--- config.mk ---
export PLATFORM = ihp-sg13g2
export DESIGN_NAME = freq_meter_gated_flat
export DESIGN_NICKNAME = d
export VERILOG_FILES = /design/src/rtl/freq_meter_gated_if.sv /design/src/rtl/freq_meter_gated.sv /design/src/flat_wrapper.sv
export SDC_FILE = /design/constraint.sdc
export NUM_CORES = 1
export LEC_CHECK = 0
export BUFFER_PORTS_ARGS = -buffer_cell sg13g2_buf_2
export CAP_MARGIN = 20
export CORE_ASPECT_RATIO = 0.75
export CORE_MARGIN = 22
export CORE_UTILIZATION = 30
export DETAILED_ROUTE_END_ITERATION = 6
export HOLD_SLACK_MARGIN = 0.15
export PLACE_DENSITY_LB_ADDON = 0.25
export SYNTH_ARGS = -nofsm -noshare
export SYNTH_HDL_FRONTEND = slang
export SYNTH_SLANG_ARGS = --single-unit
--- constraint.sdc ---
create_clock -name clk -period 2.25 [get_ports clk]
set_clock_uncertainty 0.1 [all_clocks]
set_input_delay 0.3375 -clock clk [delete_from_list [all_inputs] [get_ports clk]]
set_output_delay 0.3375 -clock clk [all_outputs]
set_load 0.03 [all_outputs]
--- src/rtl/freq_meter_gated_if.sv ---
// Measurement bus of the gated frequency meter; FREQ_METER_BCD_EN adds the freq_bcd result.
interface freq_meter_gated_if #(
  parameter int CNT_W = 24
`ifdef FREQ_METER_BCD_EN
  , parameter int BCD_DIGITS = 8
`endif
);
  logic             en;
  logic             fx_in;
  logic [1:0]       gate_sel;
  logic [CNT_W-1:0] freq;
  logic             overflow;
  logic             valid;
  logic             busy;
`ifdef FREQ_METER_BCD_EN
  logic [4*BCD_DIGITS-1:0] freq_bcd;

  modport master (output en, fx_in, gate_sel, input freq, overflow, valid, busy, freq_bcd);
  modport slave  (input en, fx_in, gate_sel, output freq, overflow, valid, busy, freq_bcd);
`else
  modport master (output en, fx_in, gate_sel, input freq, overflow, valid, busy);
  modport slave  (input en, fx_in, gate_sel, output freq, overflow, valid, busy);
`endif
endinterface

--- src/rtl/freq_meter_gated.sv ---
// Gated frequency meter: counts synchronised fx_in rising edges per clk-timed window; FREQ_METER_BCD_EN adds a BCD result.
// Result 1 clk after window close (CNT_W+1 with BCD); no backpressure, valid is a single-cycle pulse.
module freq_meter_gated #(
  parameter int GATE_CYCLES = 100_000_000,
  parameter int CNT_W       = 24,
  parameter int SYNC_STAGES = 2,
  parameter int BCD_DIGITS  = 8
) (
  input logic clk,
  input logic rst,
  freq_meter_gated_if.slave bus
);
  localparam int GW = (GATE_CYCLES > 1) ? $clog2(GATE_CYCLES) : 1;
  localparam logic [CNT_W-1:0] CNT_MAX = '1;

  if (SYNC_STAGES < 2 || BCD_DIGITS < 1) begin : g_bad_params
    $error("freq_meter_gated: SYNC_STAGES must be >= 2 and BCD_DIGITS >= 1");
  end

  typedef enum logic {S_IDLE, S_GATE} state_t;

  state_t           state_q, state_d;
  logic [GW-1:0]    gate_q, gate_d;
  logic [CNT_W-1:0] cnt_q, cnt_d, cnt_nxt;
  logic             ovf_q, ovf_d, ovf_nxt;
  logic             close;
  logic [SYNC_STAGES:0] sync_q;
  logic             fx_edge;
  logic [CNT_W-1:0] freq_q;
  logic             overflow_q;
  logic             valid_q;

  // Last gate_cnt value of a window; very short windows clamp to one cycle.
  function automatic logic [GW-1:0] win_last(input logic [1:0] sel);
    int w;
    case (sel)
      2'd0:    w = GATE_CYCLES;
      2'd1:    w = GATE_CYCLES / 10;
      2'd2:    w = GATE_CYCLES / 100;
      default: w = GATE_CYCLES / 1000;
    endcase
    if (w < 1) w = 1;
    return GW'(w - 1);
  endfunction

  always_ff @(posedge clk or posedge rst) begin
    if (rst) sync_q <= '0;
    else     sync_q <= {sync_q[SYNC_STAGES-1:0], bus.fx_in};
  end

  assign fx_edge = sync_q[SYNC_STAGES-1] & ~sync_q[SYNC_STAGES];
  assign cnt_nxt = (cnt_q == CNT_MAX) ? CNT_MAX : cnt_q + CNT_W'(fx_edge);
  assign ovf_nxt = ovf_q | (cnt_nxt == CNT_MAX);

  always_comb begin
    state_d = state_q;
    gate_d  = gate_q;
    cnt_d   = cnt_q;
    ovf_d   = ovf_q;
    close   = 1'b0;
    case (state_q)
      S_IDLE: begin
        if (bus.en) begin
          state_d = S_GATE;
          gate_d  = win_last(bus.gate_sel);
          cnt_d   = '0;
          ovf_d   = 1'b0;
        end
      end
      S_GATE: begin
        if (!bus.en) begin
          state_d = S_IDLE;
        end else if (gate_q == '0) begin
          // Final cycle's edge goes into the report; the next window starts clean.
          close  = 1'b1;
          gate_d = win_last(bus.gate_sel);
          cnt_d  = '0;
          ovf_d  = 1'b0;
        end else begin
          gate_d = gate_q - GW'(1);
          cnt_d  = cnt_nxt;
          ovf_d  = ovf_nxt;
        end
      end
      default: state_d = S_IDLE;
    endcase
  end

  always_ff @(posedge clk or posedge rst) begin
    if (rst) begin
      state_q <= S_IDLE;
      gate_q  <= '0;
      cnt_q   <= '0;
      ovf_q   <= 1'b0;
    end else begin
      state_q <= state_d;
      gate_q  <= gate_d;
      cnt_q   <= cnt_d;
      ovf_q   <= ovf_d;
    end
  end

`ifdef FREQ_METER_BCD_EN
  localparam int CW = (CNT_W > 1) ? $clog2(CNT_W) : 1;
  localparam int BW = 4 * BCD_DIGITS;

  function automatic logic [63:0] pow10(input int n);
    logic [63:0] p;
    p = 64'd1;
    for (int i = 0; i < n; i++) p = p * 64'd10;
    return p;
  endfunction

  localparam logic [63:0] BCD_LIM = pow10(BCD_DIGITS);

  function automatic logic [BW-1:0] add3(input logic [BW-1:0] b);
    logic [BW-1:0] r;
    r = b;
    for (int i = 0; i < BCD_DIGITS; i++)
      if (r[4*i +: 4] >= 4'd5) r[4*i +: 4] = r[4*i +: 4] + 4'd3;
    return r;
  endfunction

  typedef enum logic {C_IDLE, C_CONV} conv_t;

  conv_t            conv_q, conv_d;
  logic [CW-1:0]    ccnt_q, ccnt_d;
  logic [CNT_W-1:0] val_q, val_d, sh_q, sh_d;
  logic [BW-1:0]    bcd_q, bcd_d, bcd_adj, bcd_step, freq_bcd_q, freq_bcd_d;
  logic             cov_q, cov_d, big_q, big_d;
  logic [CNT_W-1:0] freq_d;
  logic             overflow_d, valid_d;

  assign bcd_adj  = add3(bcd_q);
  assign bcd_step = (bcd_adj << 1) | BW'(sh_q[CNT_W-1]);

  always_comb begin
    conv_d     = conv_q;
    ccnt_d     = ccnt_q;
    val_d      = val_q;
    sh_d       = sh_q;
    bcd_d      = bcd_q;
    cov_d      = cov_q;
    big_d      = big_q;
    freq_d     = freq_q;
    overflow_d = overflow_q;
    freq_bcd_d = freq_bcd_q;
    valid_d    = 1'b0;
    case (conv_q)
      C_IDLE: begin
        if (close) begin
          conv_d = C_CONV;
          ccnt_d = CW'(CNT_W - 1);
          val_d  = cnt_nxt;
          sh_d   = cnt_nxt;
          bcd_d  = '0;
          cov_d  = ovf_nxt;
          big_d  = (64'(cnt_nxt) >= BCD_LIM);
        end
      end
      C_CONV: begin
        sh_d   = sh_q << 1;
        bcd_d  = bcd_step;
        ccnt_d = ccnt_q - CW'(1);
        // A window closing mid-conversion is lost; the pending report flags it.
        if (close) cov_d = 1'b1;
        if (ccnt_q == '0) begin
          conv_d     = C_IDLE;
          valid_d    = 1'b1;
          freq_d     = val_q;
          overflow_d = cov_q | big_q | close;
          freq_bcd_d = big_q ? {BCD_DIGITS{4'h9}} : bcd_step;
        end
      end
      default: conv_d = C_IDLE;
    endcase
  end

  always_ff @(posedge clk or posedge rst) begin
    if (rst) begin
      conv_q     <= C_IDLE;
      ccnt_q     <= '0;
      val_q      <= '0;
      sh_q       <= '0;
      bcd_q      <= '0;
      cov_q      <= 1'b0;
      big_q      <= 1'b0;
      freq_q     <= '0;
      overflow_q <= 1'b0;
      freq_bcd_q <= '0;
      valid_q    <= 1'b0;
    end else begin
      conv_q     <= conv_d;
      ccnt_q     <= ccnt_d;
      val_q      <= val_d;
      sh_q       <= sh_d;
      bcd_q      <= bcd_d;
      cov_q      <= cov_d;
      big_q      <= big_d;
      freq_q     <= freq_d;
      overflow_q <= overflow_d;
      freq_bcd_q <= freq_bcd_d;
      valid_q    <= valid_d;
    end
  end

  assign bus.freq_bcd = freq_bcd_q;
`else
  always_ff @(posedge clk or posedge rst) begin
    if (rst) begin
      freq_q     <= '0;
      overflow_q <= 1'b0;
      valid_q    <= 1'b0;
    end else begin
      valid_q <= close;
      if (close) begin
        freq_q     <= cnt_nxt;
        overflow_q <= ovf_nxt;
      end
    end
  end
`endif

  assign bus.freq     = freq_q;
  assign bus.overflow = overflow_q;
  assign bus.valid    = valid_q;
  assign bus.busy     = (state_q == S_GATE);
endmodule

--- src/flat_wrapper.sv ---
// flat-port wrapper written by rule: the top's interface ports become plain ports
module freq_meter_gated_flat 
#(
  parameter int GATE_CYCLES = 100_000_000,
  parameter int CNT_W       = 24,
  parameter int SYNC_STAGES = 2,
  parameter int BCD_DIGITS  = 8
)
  (clk, rst, bus_en, bus_fx_in, bus_gate_sel, bus_freq, bus_overflow, bus_valid, bus_busy);
  freq_meter_gated_if #(.CNT_W(CNT_W)) bus_i ();
  input logic clk;
  input logic rst;
  input wire logic [$bits(bus_i.en)-1:0] bus_en;
  input wire logic [$bits(bus_i.fx_in)-1:0] bus_fx_in;
  input wire logic [$bits(bus_i.gate_sel)-1:0] bus_gate_sel;
  output wire logic [$bits(bus_i.freq)-1:0] bus_freq;
  output wire logic [$bits(bus_i.overflow)-1:0] bus_overflow;
  output wire logic [$bits(bus_i.valid)-1:0] bus_valid;
  output wire logic [$bits(bus_i.busy)-1:0] bus_busy;
  assign bus_i.en = bus_en;
  assign bus_i.fx_in = bus_fx_in;
  assign bus_i.gate_sel = bus_gate_sel;
  assign bus_freq = bus_i.freq;
  assign bus_overflow = bus_i.overflow;
  assign bus_valid = bus_i.valid;
  assign bus_busy = bus_i.busy;
  freq_meter_gated #(.GATE_CYCLES(GATE_CYCLES), .CNT_W(CNT_W), .SYNC_STAGES(SYNC_STAGES), .BCD_DIGITS(BCD_DIGITS)) u_core (.clk(clk), .rst(rst), .bus(bus_i));
endmodule
==> impl_metrics.yaml, run 1 <==
status:
  status: "finished, violations left"
  violations: "fanout limit"
pwr:
  swShare_pct: 17.0
  p_leak_nw: 1180
  power.density_nw_per_um2: 395
  p_clk_share_pct: 41.4
  irDropWorstVdd_v: 0.00605
  p_sw_mw: 0.651
  combPwrFrac_pct: 4.6
  p_seq_share_pct: 54.0
  p_int_mw: 3.17
synthesis:
  synth_flop_cell: "dfrbpq_1"
  syn-instance-count: 545
  synth-simple-area-share_pct: 20.6
  syn_nets: 551
  synth_xor_area_share_pct: 2.23
  synthMuxAreaShare_pct: 1.50
  avgSynthCellArea_sq_um: 15.5
  synth_comb_area_leader: "compound AO/OA/AOI/OAI gates"
  syn_area_sq_um: 8450
  seq_area_frac_synth_pct: 47.6
  synth-seq-cells: 82
  ys_warn_count: 1
  synth_compound_area_share_pct: 20.9
  synthDistinctLibCells: 33
clocking:
  cts_buffers: 17
  clkLatencyLatePin_ns: 0.30
  cts_resized: 0
  tritoncts: "built"
  cts_buffer_depth: 2
  cts_num_sinks: 82
  path_clk_slew_ns: 0.03
  cts_root_buf: "buf_8"
  cts_htree_levels: 4
sta:
  final_hold_viol_count: 0
  final.min_clock_period_ns: 1.93
  final-max-slew-violation-count: 0
  setup_ws_ns: 0.321
  final.setup.tns_ns: 0
  worst_pin_slew_ns: 0.328
  finalSetupViolations: 0
  finalCritPeriodShare_pct: 85.7
  rsz0062_at_grt: "no"
  max_freq_ghz: 0.518
  drv_fanout: 1
  slew_headroom_pct: 86.9
run:
  drv_cap: 0
worst_hold_path:
  min_path_type: "reg2reg"
  worstHoldStart: "u_core.bus.freq[23]"
  whs_path_depth: 2
  min_to: "u_core.bus.freq[23]"
floorplan:
  die-height_um: 189
  initial_utilization_pct: 30.4
  die_x_um: 238
  rows: 38
  dieArea_sq_um: 45000
  well_tap_count: 0
  core_area_sq_um: 27800
  io_pins: 33
worst_setup_path:
  crit_type: "reg2reg"
  start_kind: "register"
  crit_fanout: 7
  end_kind: "register"
  r2r_slack_ns: 0.32
  crit_required_ns: 2.32
  reg2regPathDepth: 9
  r2r-end: "u_core.bus.freq[20]"
  timing.rr.start: "u_core.gate_q[23]"
  crit_arrival_ns: 2.00
detailed_routing:
  routed_wirelength_mm: 17.3
  wire_per_inst_um: 27.4
  drt_iter0_markers: 224
  vias: 4133
  routed_via_density: 6.56
  drt_pass1_iterations: 4
  ant_nets: 0
  route.detailed.drc: 0
layout:
  fin_cells: 630
  antenna_cells: 0
  area_delta_synth_final_pct: 14.4
  drive_gt1_share_pct: 10.0
  nets: 624
placement:
  gp_congestion: 0.486
  io_buffer_count: 32
  dp_slack_ns: 0.346
  dp_hpwl_mm: 13.2
  dp_cells: 596
grt:
  gr-total-overflow: 0
  grt_max_degree: 17
  grt_pass1_vias: 4312
  grtUsageTotal_pct: 5.26
  gr-usage-metal4_pct: 0.0877
  grt_pass1_wl_mm: 27.9
  antenna_found_initial: 0
  globalRoutemetal3Util_pct: 9.37
  use_metal2_pct: 11.8
  busiest_layer: "Metal2"
==> layout by cell type (no fill, tap or decap), types with 2 or more instances in the layout <==
cell / count
nor4_2: 3
o21ai_1: 79
or4_1: 3
a22oi_1: 16
a21o_1: 26
dlygate4sd3_1: 3
and3_1: 7
or3_1: 5
buf_2: 33
nor3_2: 6
mux2_1: 7
buf_1: 57
nor2b_1: 2
or2_1: 6
xnor2_1: 12
nand2b_1: 10
a221oi_1: 4
nand3b_1: 2
buf_16: 16
nand4_1: 8
dfrbpq_1: 82
nand2_2: 3
inv_1: 57
and2_1: 8
and4_1: 7
nor3_1: 12
nor4_1: 4
nor2_1: 33
a21oi_1: 54
nand2_1: 39
nand3_1: 23
==> registers in the layout, indices dropped and copies added, names as in the netlist <==
| name | count |
|---|---|
| u_core.gate_q | 27 |
| u_core.bus.freq | 24 |
| u_core.cnt_q | 24 |
| u_core.sync_q | 3 |
| u_core.bus.busy | 1 |
| u_core.bus.overflow | 1 |
| u_core.bus.valid | 1 |
| u_core.ovf_q | 1 |
==> worst max-delay path by stage <==
| stage | start | to | slack [ns] |
|---|---|---|---|
| CTS | u_core.gate_q[23] | u_core.cnt_q[19] | 0.34 |
| global route | u_core.gate_q[23] | u_core.bus.freq[20] | 0.19 |
| global placement | u_core.gate_q[23] | u_core.bus.freq[20] | 0.40 |
| detailed placement | u_core.gate_q[23] | u_core.bus.freq[8] | 0.35 |
| floorplan | rst | u_core.bus.busy | 0.18 |
| finish | u_core.gate_q[23] | u_core.bus.freq[20] | 0.32 |
==> layout make-up <==
cell class | instances | area (sq um)
Sequential cell | 82 | 4020
Clock inverter | 14 | 76.2
Multi-Input combinational cell | 381 | 3820
Inverter | 43 | 234
Clock buffer | 17 | 749
Timing Repair Buffer | 93 | 762
Fill cell | 1810 | 18100
==> power groups by stage <==
stage | clock [mW] | sequential (mW) | combinational (mW)
after global routing | 1.67 | 2.07 | 0.196
after floorplan | 0 | 2.07 | 0.124
after detailed placement | 0 | 2.08 | 0.171
after CTS | 1.61 | 2.06 | 0.175
final | 1.58 | 2.06 | 0.174
after global placement | 0 | 2.08 | 0.169
==> what timing repair did <==
| action | in CTS | in global routing |
|---|---|---|
| endpoints found under the hold margin | 3 | 0 |
| hold buffers | 3 | 0 |
| setup buffers | 0 | 0 |
| setup endpoints to repair | 0 | 0 |
==> Yosys cell counts, types with 5 or more instances <==
master,number,area [sq um]
and2_1,8,72.6
and4_1,7,102
a21o_1,26,330
a21oi_1,54,490
dfrbpq_1,82,4020
or2_1,6,54.4
mux2_1,7,127
inv_1,43,234
nor3_1,12,109
nand2_1,39,283
a22oi_1,16,174
buf_4,8,116
or3_1,5,63.5
nor2_1,33,240
nand2b_1,10,90.7
buf_1,21,152
nor3_2,6,98.0
nand3_1,23,209
o21ai_1,79,717
xnor2_1,12,174
nand4_1,8,87.1
and3_1,7,88.9
buf_2,9,81.6
==> stage by stage <==
step           hold WS [ns]  utilization (%)  cell area (sq um)  power [mW]
4_1_cts               0.186             34.8               9660        3.85
6_report              0.187             34.8               9660        3.82
2_1_floorplan        0.0836                -               8450        2.20
5_1_grt               0.211             34.8               9660        3.93
3_3_place_gp         0.0843             31.6               8790        2.25
3_5_place_dp         0.0842             31.6               8790        2.25
==> worst max-delay path: stages, from the launching register on <==
cell      delay, ns
dfrbpq_1       0.21
nor4_2         0.22
nand3_1        0.24
nor3_2         0.30
nand2_2        0.10
buf_1          0.16
buf_1          0.18
buf_1          0.12
nor2_1         0.10
a22oi_1        0.07
==> cell families (layout without fill, tap and decap cells) <==
group | count (synthesis) | count (layout)
muxes | 7 | 7
buffers and inverters | 82 | 167
xor gates and xnor gates | 13 | 13
AOI/OAI and AO/OA | 179 | 179
DFF | 82 | 82
and+or+nand+nor | 182 | 182
==> layer usage <==
| metal | routed length (um) | up-vias | share of wire [%] |
|---|---|---|---|
| Metal3 | 8660 | 57 | 50 |
| Metal4 | 334 | 0 | 1.9 |
| Metal1 | - | 2130 | - |
| Metal2 | 8290 | 1946 | 48 |
| Metal5 | 0 | - | 0 |
No activity file was read; power rests on OpenSTA's default activity.
==> run 2, diff against run 1 <==
--- a/config.mk
+++ b/config.mk
@@ -5,14 +5,16 @@
 export SDC_FILE = /design/constraint.sdc
 export NUM_CORES = 1
 export LEC_CHECK = 0
+export ABC_AREA = 1
 export BUFFER_PORTS_ARGS = -buffer_cell sg13g2_buf_2
 export CAP_MARGIN = 20
 export CORE_ASPECT_RATIO = 0.75
 export CORE_MARGIN = 22
-export CORE_UTILIZATION = 30
+export CORE_UTILIZATION = 27
 export DETAILED_ROUTE_END_ITERATION = 6
 export HOLD_SLACK_MARGIN = 0.15
 export PLACE_DENSITY_LB_ADDON = 0.25
+export SLEW_MARGIN = 30
 export SYNTH_ARGS = -nofsm -noshare
 export SYNTH_HDL_FRONTEND = slang
 export SYNTH_SLANG_ARGS = --single-unit
==> run 2 against run 1 <==
Against the previous run:
- the run still ends with fanout limit unresolved
- core utilization decreased by 2.7 points
- design area down 2.0%
- critical path type unchanged
- total power is essentially flat
- maximum frequency down 4.5%
==> impl_metrics.yaml, run 2 <==
layout:
  n_fill_cell: 1966
  layout_common_cells: "152 x nand2_1, 82 x dfrbpq_1, 72 x inv_1, 50 x nor2_1, 38 x o21ai_1"
  area_delta_synth_final_pct: 16.3
  nets: 640
  stdcell_area_sq_um: 9470
  largest_reg_flops: 27
  multi_input_area_sq_um: 3610
  antenna_cells: 0
  largest-register: "u_core.gate_q"
  regArea_sq_um: 4020
  layout_commonest_cell: "nand2_1"
  drive_gt1_share_pct: 11.5
grt:
  antenna_found_initial: 0
  grt_pass1_wl_mm: 25.4
  gr-total-overflow: 0
  grtUsageTotal_pct: 4.65
  grt_pass1_vias: 4030
  grt_max_degree: 17
floorplan:
  die-height_um: 194
  io_pins: 33
  core_area_sq_um: 29500
  well_tap_count: 0
  dieArea_sq_um: 47500
  initial_utilization_pct: 27.6
  die_x_um: 245
  rows: 39
detailed_routing:
  ant_nets: 0
  wire_per_inst_um: 24.7
  drt_pass1_iterations: 4
  dr.max_layer_used: "Metal4"
  routed_wirelength_mm: 15.9
  metal3_length_mm: 7.88
  wl_metal4_um: 131
  drt_iter0_markers: 149
  route.detailed.drc: 0
  routed_via_density: 5.88
  vias: 3801
  wl_metal2_mm: 7.92
placement:
  dp_hpwl_mm: 12.4
  dpl_cell_area_sq_um: 8530
  io_buffer_count: 32
  gp_congestion: 0.480
  dp_slack_ns: 0.149
synthesis:
  ys_warn_count: 1
  ys_top_cells_by_count: "153 x nand2_1, 82 x dfrbpq_1, 58 x inv_1, 53 x nor2_1, 38 x o21ai_1"
  synth_flop_cell: "dfrbpq_1"
  syn_nets: 563
  synth-seq-cells: 82
  syn-instance-count: 557
  synth_area_leaders: "dfrbpq_1 49%, nand2_1 14%, nor2_1 4.7%"
  yosysMostFrequentCell: "nand2_1"
  synth_top_area_cell: "dfrbpq_1"
  seq_area_frac_synth_pct: 49.3
  synthDistinctLibCells: 27
  avgSynthCellArea_sq_um: 14.6
  syn_area_sq_um: 8140
  synth_top_area_share_pct: 49.3
worst_setup_path:
  r2r_slack_ns: 0.23
  cp_slowest_stage_delay_ns: 0.21
  start_kind: "register"
  crit_required_ns: 2.32
  reg2regPathDepth: 13
  critical_path_depth: 13
  crit_arrival_ns: 2.09
  crit_type: "reg2reg"
  cp_slowest_cell: "dfrbpq_1"
  crit_fanout: 6
  end_kind: "register"
  path_buf_inv: 1
  path_cells: "nor2_2 > nand4_1 > nor3_2 > nand2_2 > nor2_2 > nand2_2 > nor3_2 > nand3_1 > nor2b_2 > nor2_1 > buf_1 > a22oi_1 > nand2_1"
  cp_top_family: "simple AND/OR/NAND/NOR gates"
sta:
  final.setup.tns_ns: 0
  slew_headroom_pct: 85.2
  drv_fanout: 1
  final-max-slew-violation-count: 0
  finalCritPeriodShare_pct: 89.8
  final_hold_viol_count: 0
  max_freq_ghz: 0.495
  rsz0062_at_grt: "no"
  setup_ws_ns: 0.230
  final.min_clock_period_ns: 2.02
  finalSetupViolations: 0
  worst_pin_slew_ns: 0.370
clocking:
  cts_buffer_depth: 2
  cts_num_sinks: 82
  clkLatencyLatePin_ns: 0.30
  path_clk_slew_ns: 0.03
  tritoncts: "built"
  cts_htree_levels: 4
  cts_buffers: 17
  cts_root_buf: "buf_8"
worst_hold_path:
  whs_path_depth: 3
  min_path_type: "in2reg"
pwr:
  power.density_nw_per_um2: 404
  p_leak_nw: 1290
  irDropWorstVdd_v: 0.0114
status:
  violations: "fanout limit"
  status: "finished, violations left"
run:
  drv_cap: 0
run 2: changes by cell type in the layout (fill, tap and decap cells not counted), moves of 15 or more:
cell | previous run | this run
nand2_1 | 39 | 152
o21ai_1 | 79 | 38
a21oi_1 | 54 | 23
a21o_1 | 26 | 0
buf_1 | 57 | 34
nor2_1 | 33 | 50
inv_1 | 57 | 72
run 2: repair_timing:
| item | CTS | global route |
|---|---|---|
| setup endpoints to repair | 0 | 2 |
| setup buffers | 0 | 0 |
| endpoints found under the hold margin | 5 | 0 |
| hold buffers | 5 | 0 |
| gates resized for setup | 0 | 6 |
run 2: worst paths after layout:
check / start / to
max in group asynchronous: rst / u_core.bus.freq[15]
min in group asynchronous: rst / u_core.gate_q[3]
min reg2reg: u_core.gate_q[10] / u_core.gate_q[10]
max: u_core.gate_q[0] / u_core.gate_q[12]
min: bus_gate_sel[1] / u_core.gate_q[17]
max reg2reg: u_core.gate_q[0] / u_core.gate_q[12]
run 2: logic make-up (layout without fill, tap and decap cells):
| logic type | Yosys count | count (layout) | synth area share (%) |
|---|---|---|---|
| AOI/OAI and AO/OA | 64 | 64 | 7.20 |
| and+or+nand+nor | 301 | 301 | 30.0 |
| buffers and inverters | 77 | 166 | 6.73 |
| muxes | 20 | 20 | 4.46 |
| xor gates and xnor gates | 13 | 13 | 2.32 |
| DFF | 82 | 82 | 49.3 |
run 2: cell type report:
cell class | instances | area share (%)
clock buffers | 17 | 7.92
clock inverters | 14 | 0.805
multi-input cells | 398 | 38.1
flip-flops and latches | 82 | 42.4
inverters | 60 | 3.49
repair buffers | 75 | 7.23
run 2: through the flow:
step	cells	hold WS (ns)	power [mW]	utilization, %
5_1_grt	646	0.164	3.93	32.1
3_3_place_gp	610	0.0862	2.25	28.9
3_5_place_dp	610	0.0850	2.25	28.9
6_report	646	0.170	3.82	32.1
4_1_cts	646	0.154	3.85	32.0
2_1_floorplan	557	0.0836	2.20	-
run 2: where the power goes:
| part | internal (mW) | total, mW | switching (mW) |
|---|---|---|---|
| Clock | 1.08 | 1.58 | 0.498 |
| Combinational | 0.0656 | 0.172 | 0.107 |
| Sequential | 2.03 | 2.07 | 0.0358 |
run 2: tightest hold or removal path: cells and delay by family:
family	cells	cell delay [ns]
and+or+nand+nor	2	0.11
buffers and inverters	1	0.08
run 2: layer usage:
layer | global-route usage, % | vias to the layer above
Metal2 | 10.1 | 1743
Metal5 | 0 | -
Metal1 | - | 2027
Metal3 | 8.62 | 31
Metal4 | 0 | 0
==> run 3, diff against run 2 <==
--- a/config.mk
+++ b/config.mk
@@ -14,6 +14,7 @@
 export DETAILED_ROUTE_END_ITERATION = 6
 export HOLD_SLACK_MARGIN = 0.15
 export PLACE_DENSITY_LB_ADDON = 0.25
+export REMOVE_ABC_BUFFERS = 1
 export SLEW_MARGIN = 30
 export SYNTH_ARGS = -nofsm -noshare
 export SYNTH_HDL_FRONTEND = slang
==> run 3 against run 2 <==
Against the previous run:
- count of clock-buffer cells in the layout unchanged
- sequential power is essentially flat
- wire length down 0.99%
- clock power about the same
- maximum frequency down 3.7%
- worst setup slack worse by 0.077 ns
- non-clock buffer count rose by 1
- die area did not move
- highest routed layer unchanged
- critical path depth up 1
- total power is 0.41% lower
- the run still ends with fanout limit unresolved
- core utilization decreased by 0.068 points
- first-iteration DRC count decreased by 12%
==> impl_metrics.yaml, run 3 (synthesized netlist as in run 2, its figures left out) <==
grt:
  grt_pass1_wl_mm: 24.7
  grt_pass1_vias: 3958
  grt_max_degree: 17
  antenna_found_initial: 0
  grtUsageTotal_pct: 4.56
  gr-total-overflow: 0
floorplan:
  core_area_sq_um: 29500
  die-height_um: 194
  io_pins: 33
  well_tap_count: 0
  rows: 39
  initial_utilization_pct: 27.6
  dieArea_sq_um: 47500
  die_x_um: 245
layout:
  area_delta_synth_final_pct: 16.0
  stdcell_area_sq_um: 9450
  largest-register: "u_core.gate_q"
  largest_reg_flops: 27
  drive_gt1_share_pct: 11.7
  nets: 641
  antenna_cells: 0
  layout_commonest_cell: "nand2_1"
  layout_common_cells: "151 x nand2_1, 82 x dfrbpq_1, 72 x inv_1, 50 x nor2_1, 38 x o21ai_1"
detailed_routing:
  vias: 3822
  route.detailed.drc: 0
  drt_iter0_markers: 131
  ant_nets: 0
  routed_wirelength_mm: 15.8
  routed_via_density: 5.91
  wire_per_inst_um: 24.4
  drt_pass1_iterations: 4
worst_setup_path:
  end_kind: "register"
  crit_arrival_ns: 2.17
  reg2regPathDepth: 14
  crit_required_ns: 2.33
  worstSetupStartpoint: "u_core.gate_q[0]"
  start_kind: "register"
  crit_type: "reg2reg"
  r2r_slack_ns: 0.15
  cp_slowest_stage_delay_ns: 0.21
  crit_path_frequent_cell: "nor2_2"
  cp_slowest_cell: "dfrbpq_1"
  crit_fanout: 8
  critPathCapture: "u_core.bus.freq[12]"
  path_cells: "nor2_2 > nand4_1 > nor3_2 > nand2_2 > nor2_2 > nand2_2 > nor3_2 > nand4_1 > buf_2 > buf_1 > nor2_2 > buf_8 > buf_2 > mux2_1"
  r2r-end: "u_core.bus.freq[12]"
  timing.rr.start: "u_core.gate_q[0]"
clocking:
  clkLatencyLatePin_ns: 0.30
  cts_buffer_depth: 2
  cts_num_sinks: 82
  path_clk_slew_ns: 0.03
  tritoncts: "built"
  cts_htree_levels: 4
  cts_buffers: 17
  cts_root_buf: "buf_8"
sta:
  final-max-slew-violation-count: 0
  slew_headroom_pct: 84.9
  timing.hold.ws_ns: 0.166
  final_hold_viol_count: 0
  drv_fanout: 1
  setup_ws_ns: 0.153
  finalSetupViolations: 0
  worst_pin_slew_ns: 0.379
  finalCritPeriodShare_pct: 93.2
  rsz0062_at_grt: "yes"
  final.min_clock_period_ns: 2.10
  max_freq_ghz: 0.477
run:
  drv_cap: 0
pwr:
  irDropWorstVdd_v: 0.0138
  power.density_nw_per_um2: 403
  p_total_mw: 3.81
  p_leak_nw: 1290
placement:
  dp_slack_ns: 0.0826
  io_buffer_count: 32
  dpl_cell_area_sq_um: 8470
  gp_congestion: 0.473
  dp_hpwl_mm: 12.3
status:
  status: "finished, violations left"
  violations: "fanout limit"
worst_hold_path:
  min_path_type: "in2reg"
## run 3: worst min path at each step
stage,endpoint,cells after the start,from,slack (ns)
after floorplan,u_core.sync_q[1],0,u_core.sync_q[0],0.08
after global placement,u_core.sync_q[1],0,u_core.sync_q[0],0.09
after detailed placement,u_core.sync_q[1],0,u_core.sync_q[0],0.09
after CTS,u_core.gate_q[12],3,bus_gate_sel[0],0.15
after global routing,u_core.gate_q[12],3,bus_gate_sel[0],0.17
final,u_core.gate_q[12],3,bus_gate_sel[0],0.17
## run 3: per-stage QoR
step | std cells | utilization (%) | TNS, ns
2_1_floorplan | 540 | - | 0
3_3_place_gp | 607 | 28.7 | 0
3_5_place_dp | 607 | 28.7 | 0
4_1_cts | 641 | 31.7 | 0
5_1_grt | 647 | 32.0 | -0.0374
6_report | 647 | 32.0 | 0
## run 3: cell type report
class,instances,area [sq um]
inverters,60,330
clock inverters,14,76.2
fillers,1999,20100
multi-input cells,398,3610
repair buffers,76,660
flip-flops and latches,82,4020
clock buffers,17,749
## run 3: repair_timing
| action | CTS | global route |
|---|---|---|
| setup endpoints to repair | 0 | 32 |
| gates resized for setup | 0 | 7 |
| endpoints found under the hold margin | 3 | 0 |
| setup buffers | 0 | 6 |
| hold buffers | 3 | 0 |
## run 3: per-layer routing
layer	wire [um]	vias up	track usage [%]
Metal1	-	2026	-
Metal4	231	0	0
Metal2	7470	1750	10.1
Metal5	0	-	0
Metal3	8070	46	8.35
## run 3: where the power goes
part	internal [mW]	switching, mW
registers	2.03	0.0368
logic	0.0637	0.104
clock network	1.08	0.485
total	3.18	0.626
## run 3: critical path, delay by kind of cell, from the launching register on
kind          cells  cell delay [ns]
mux               1             0.18
flops             1             0.21
simple gates      9             1.05
buf+inv           4             0.43
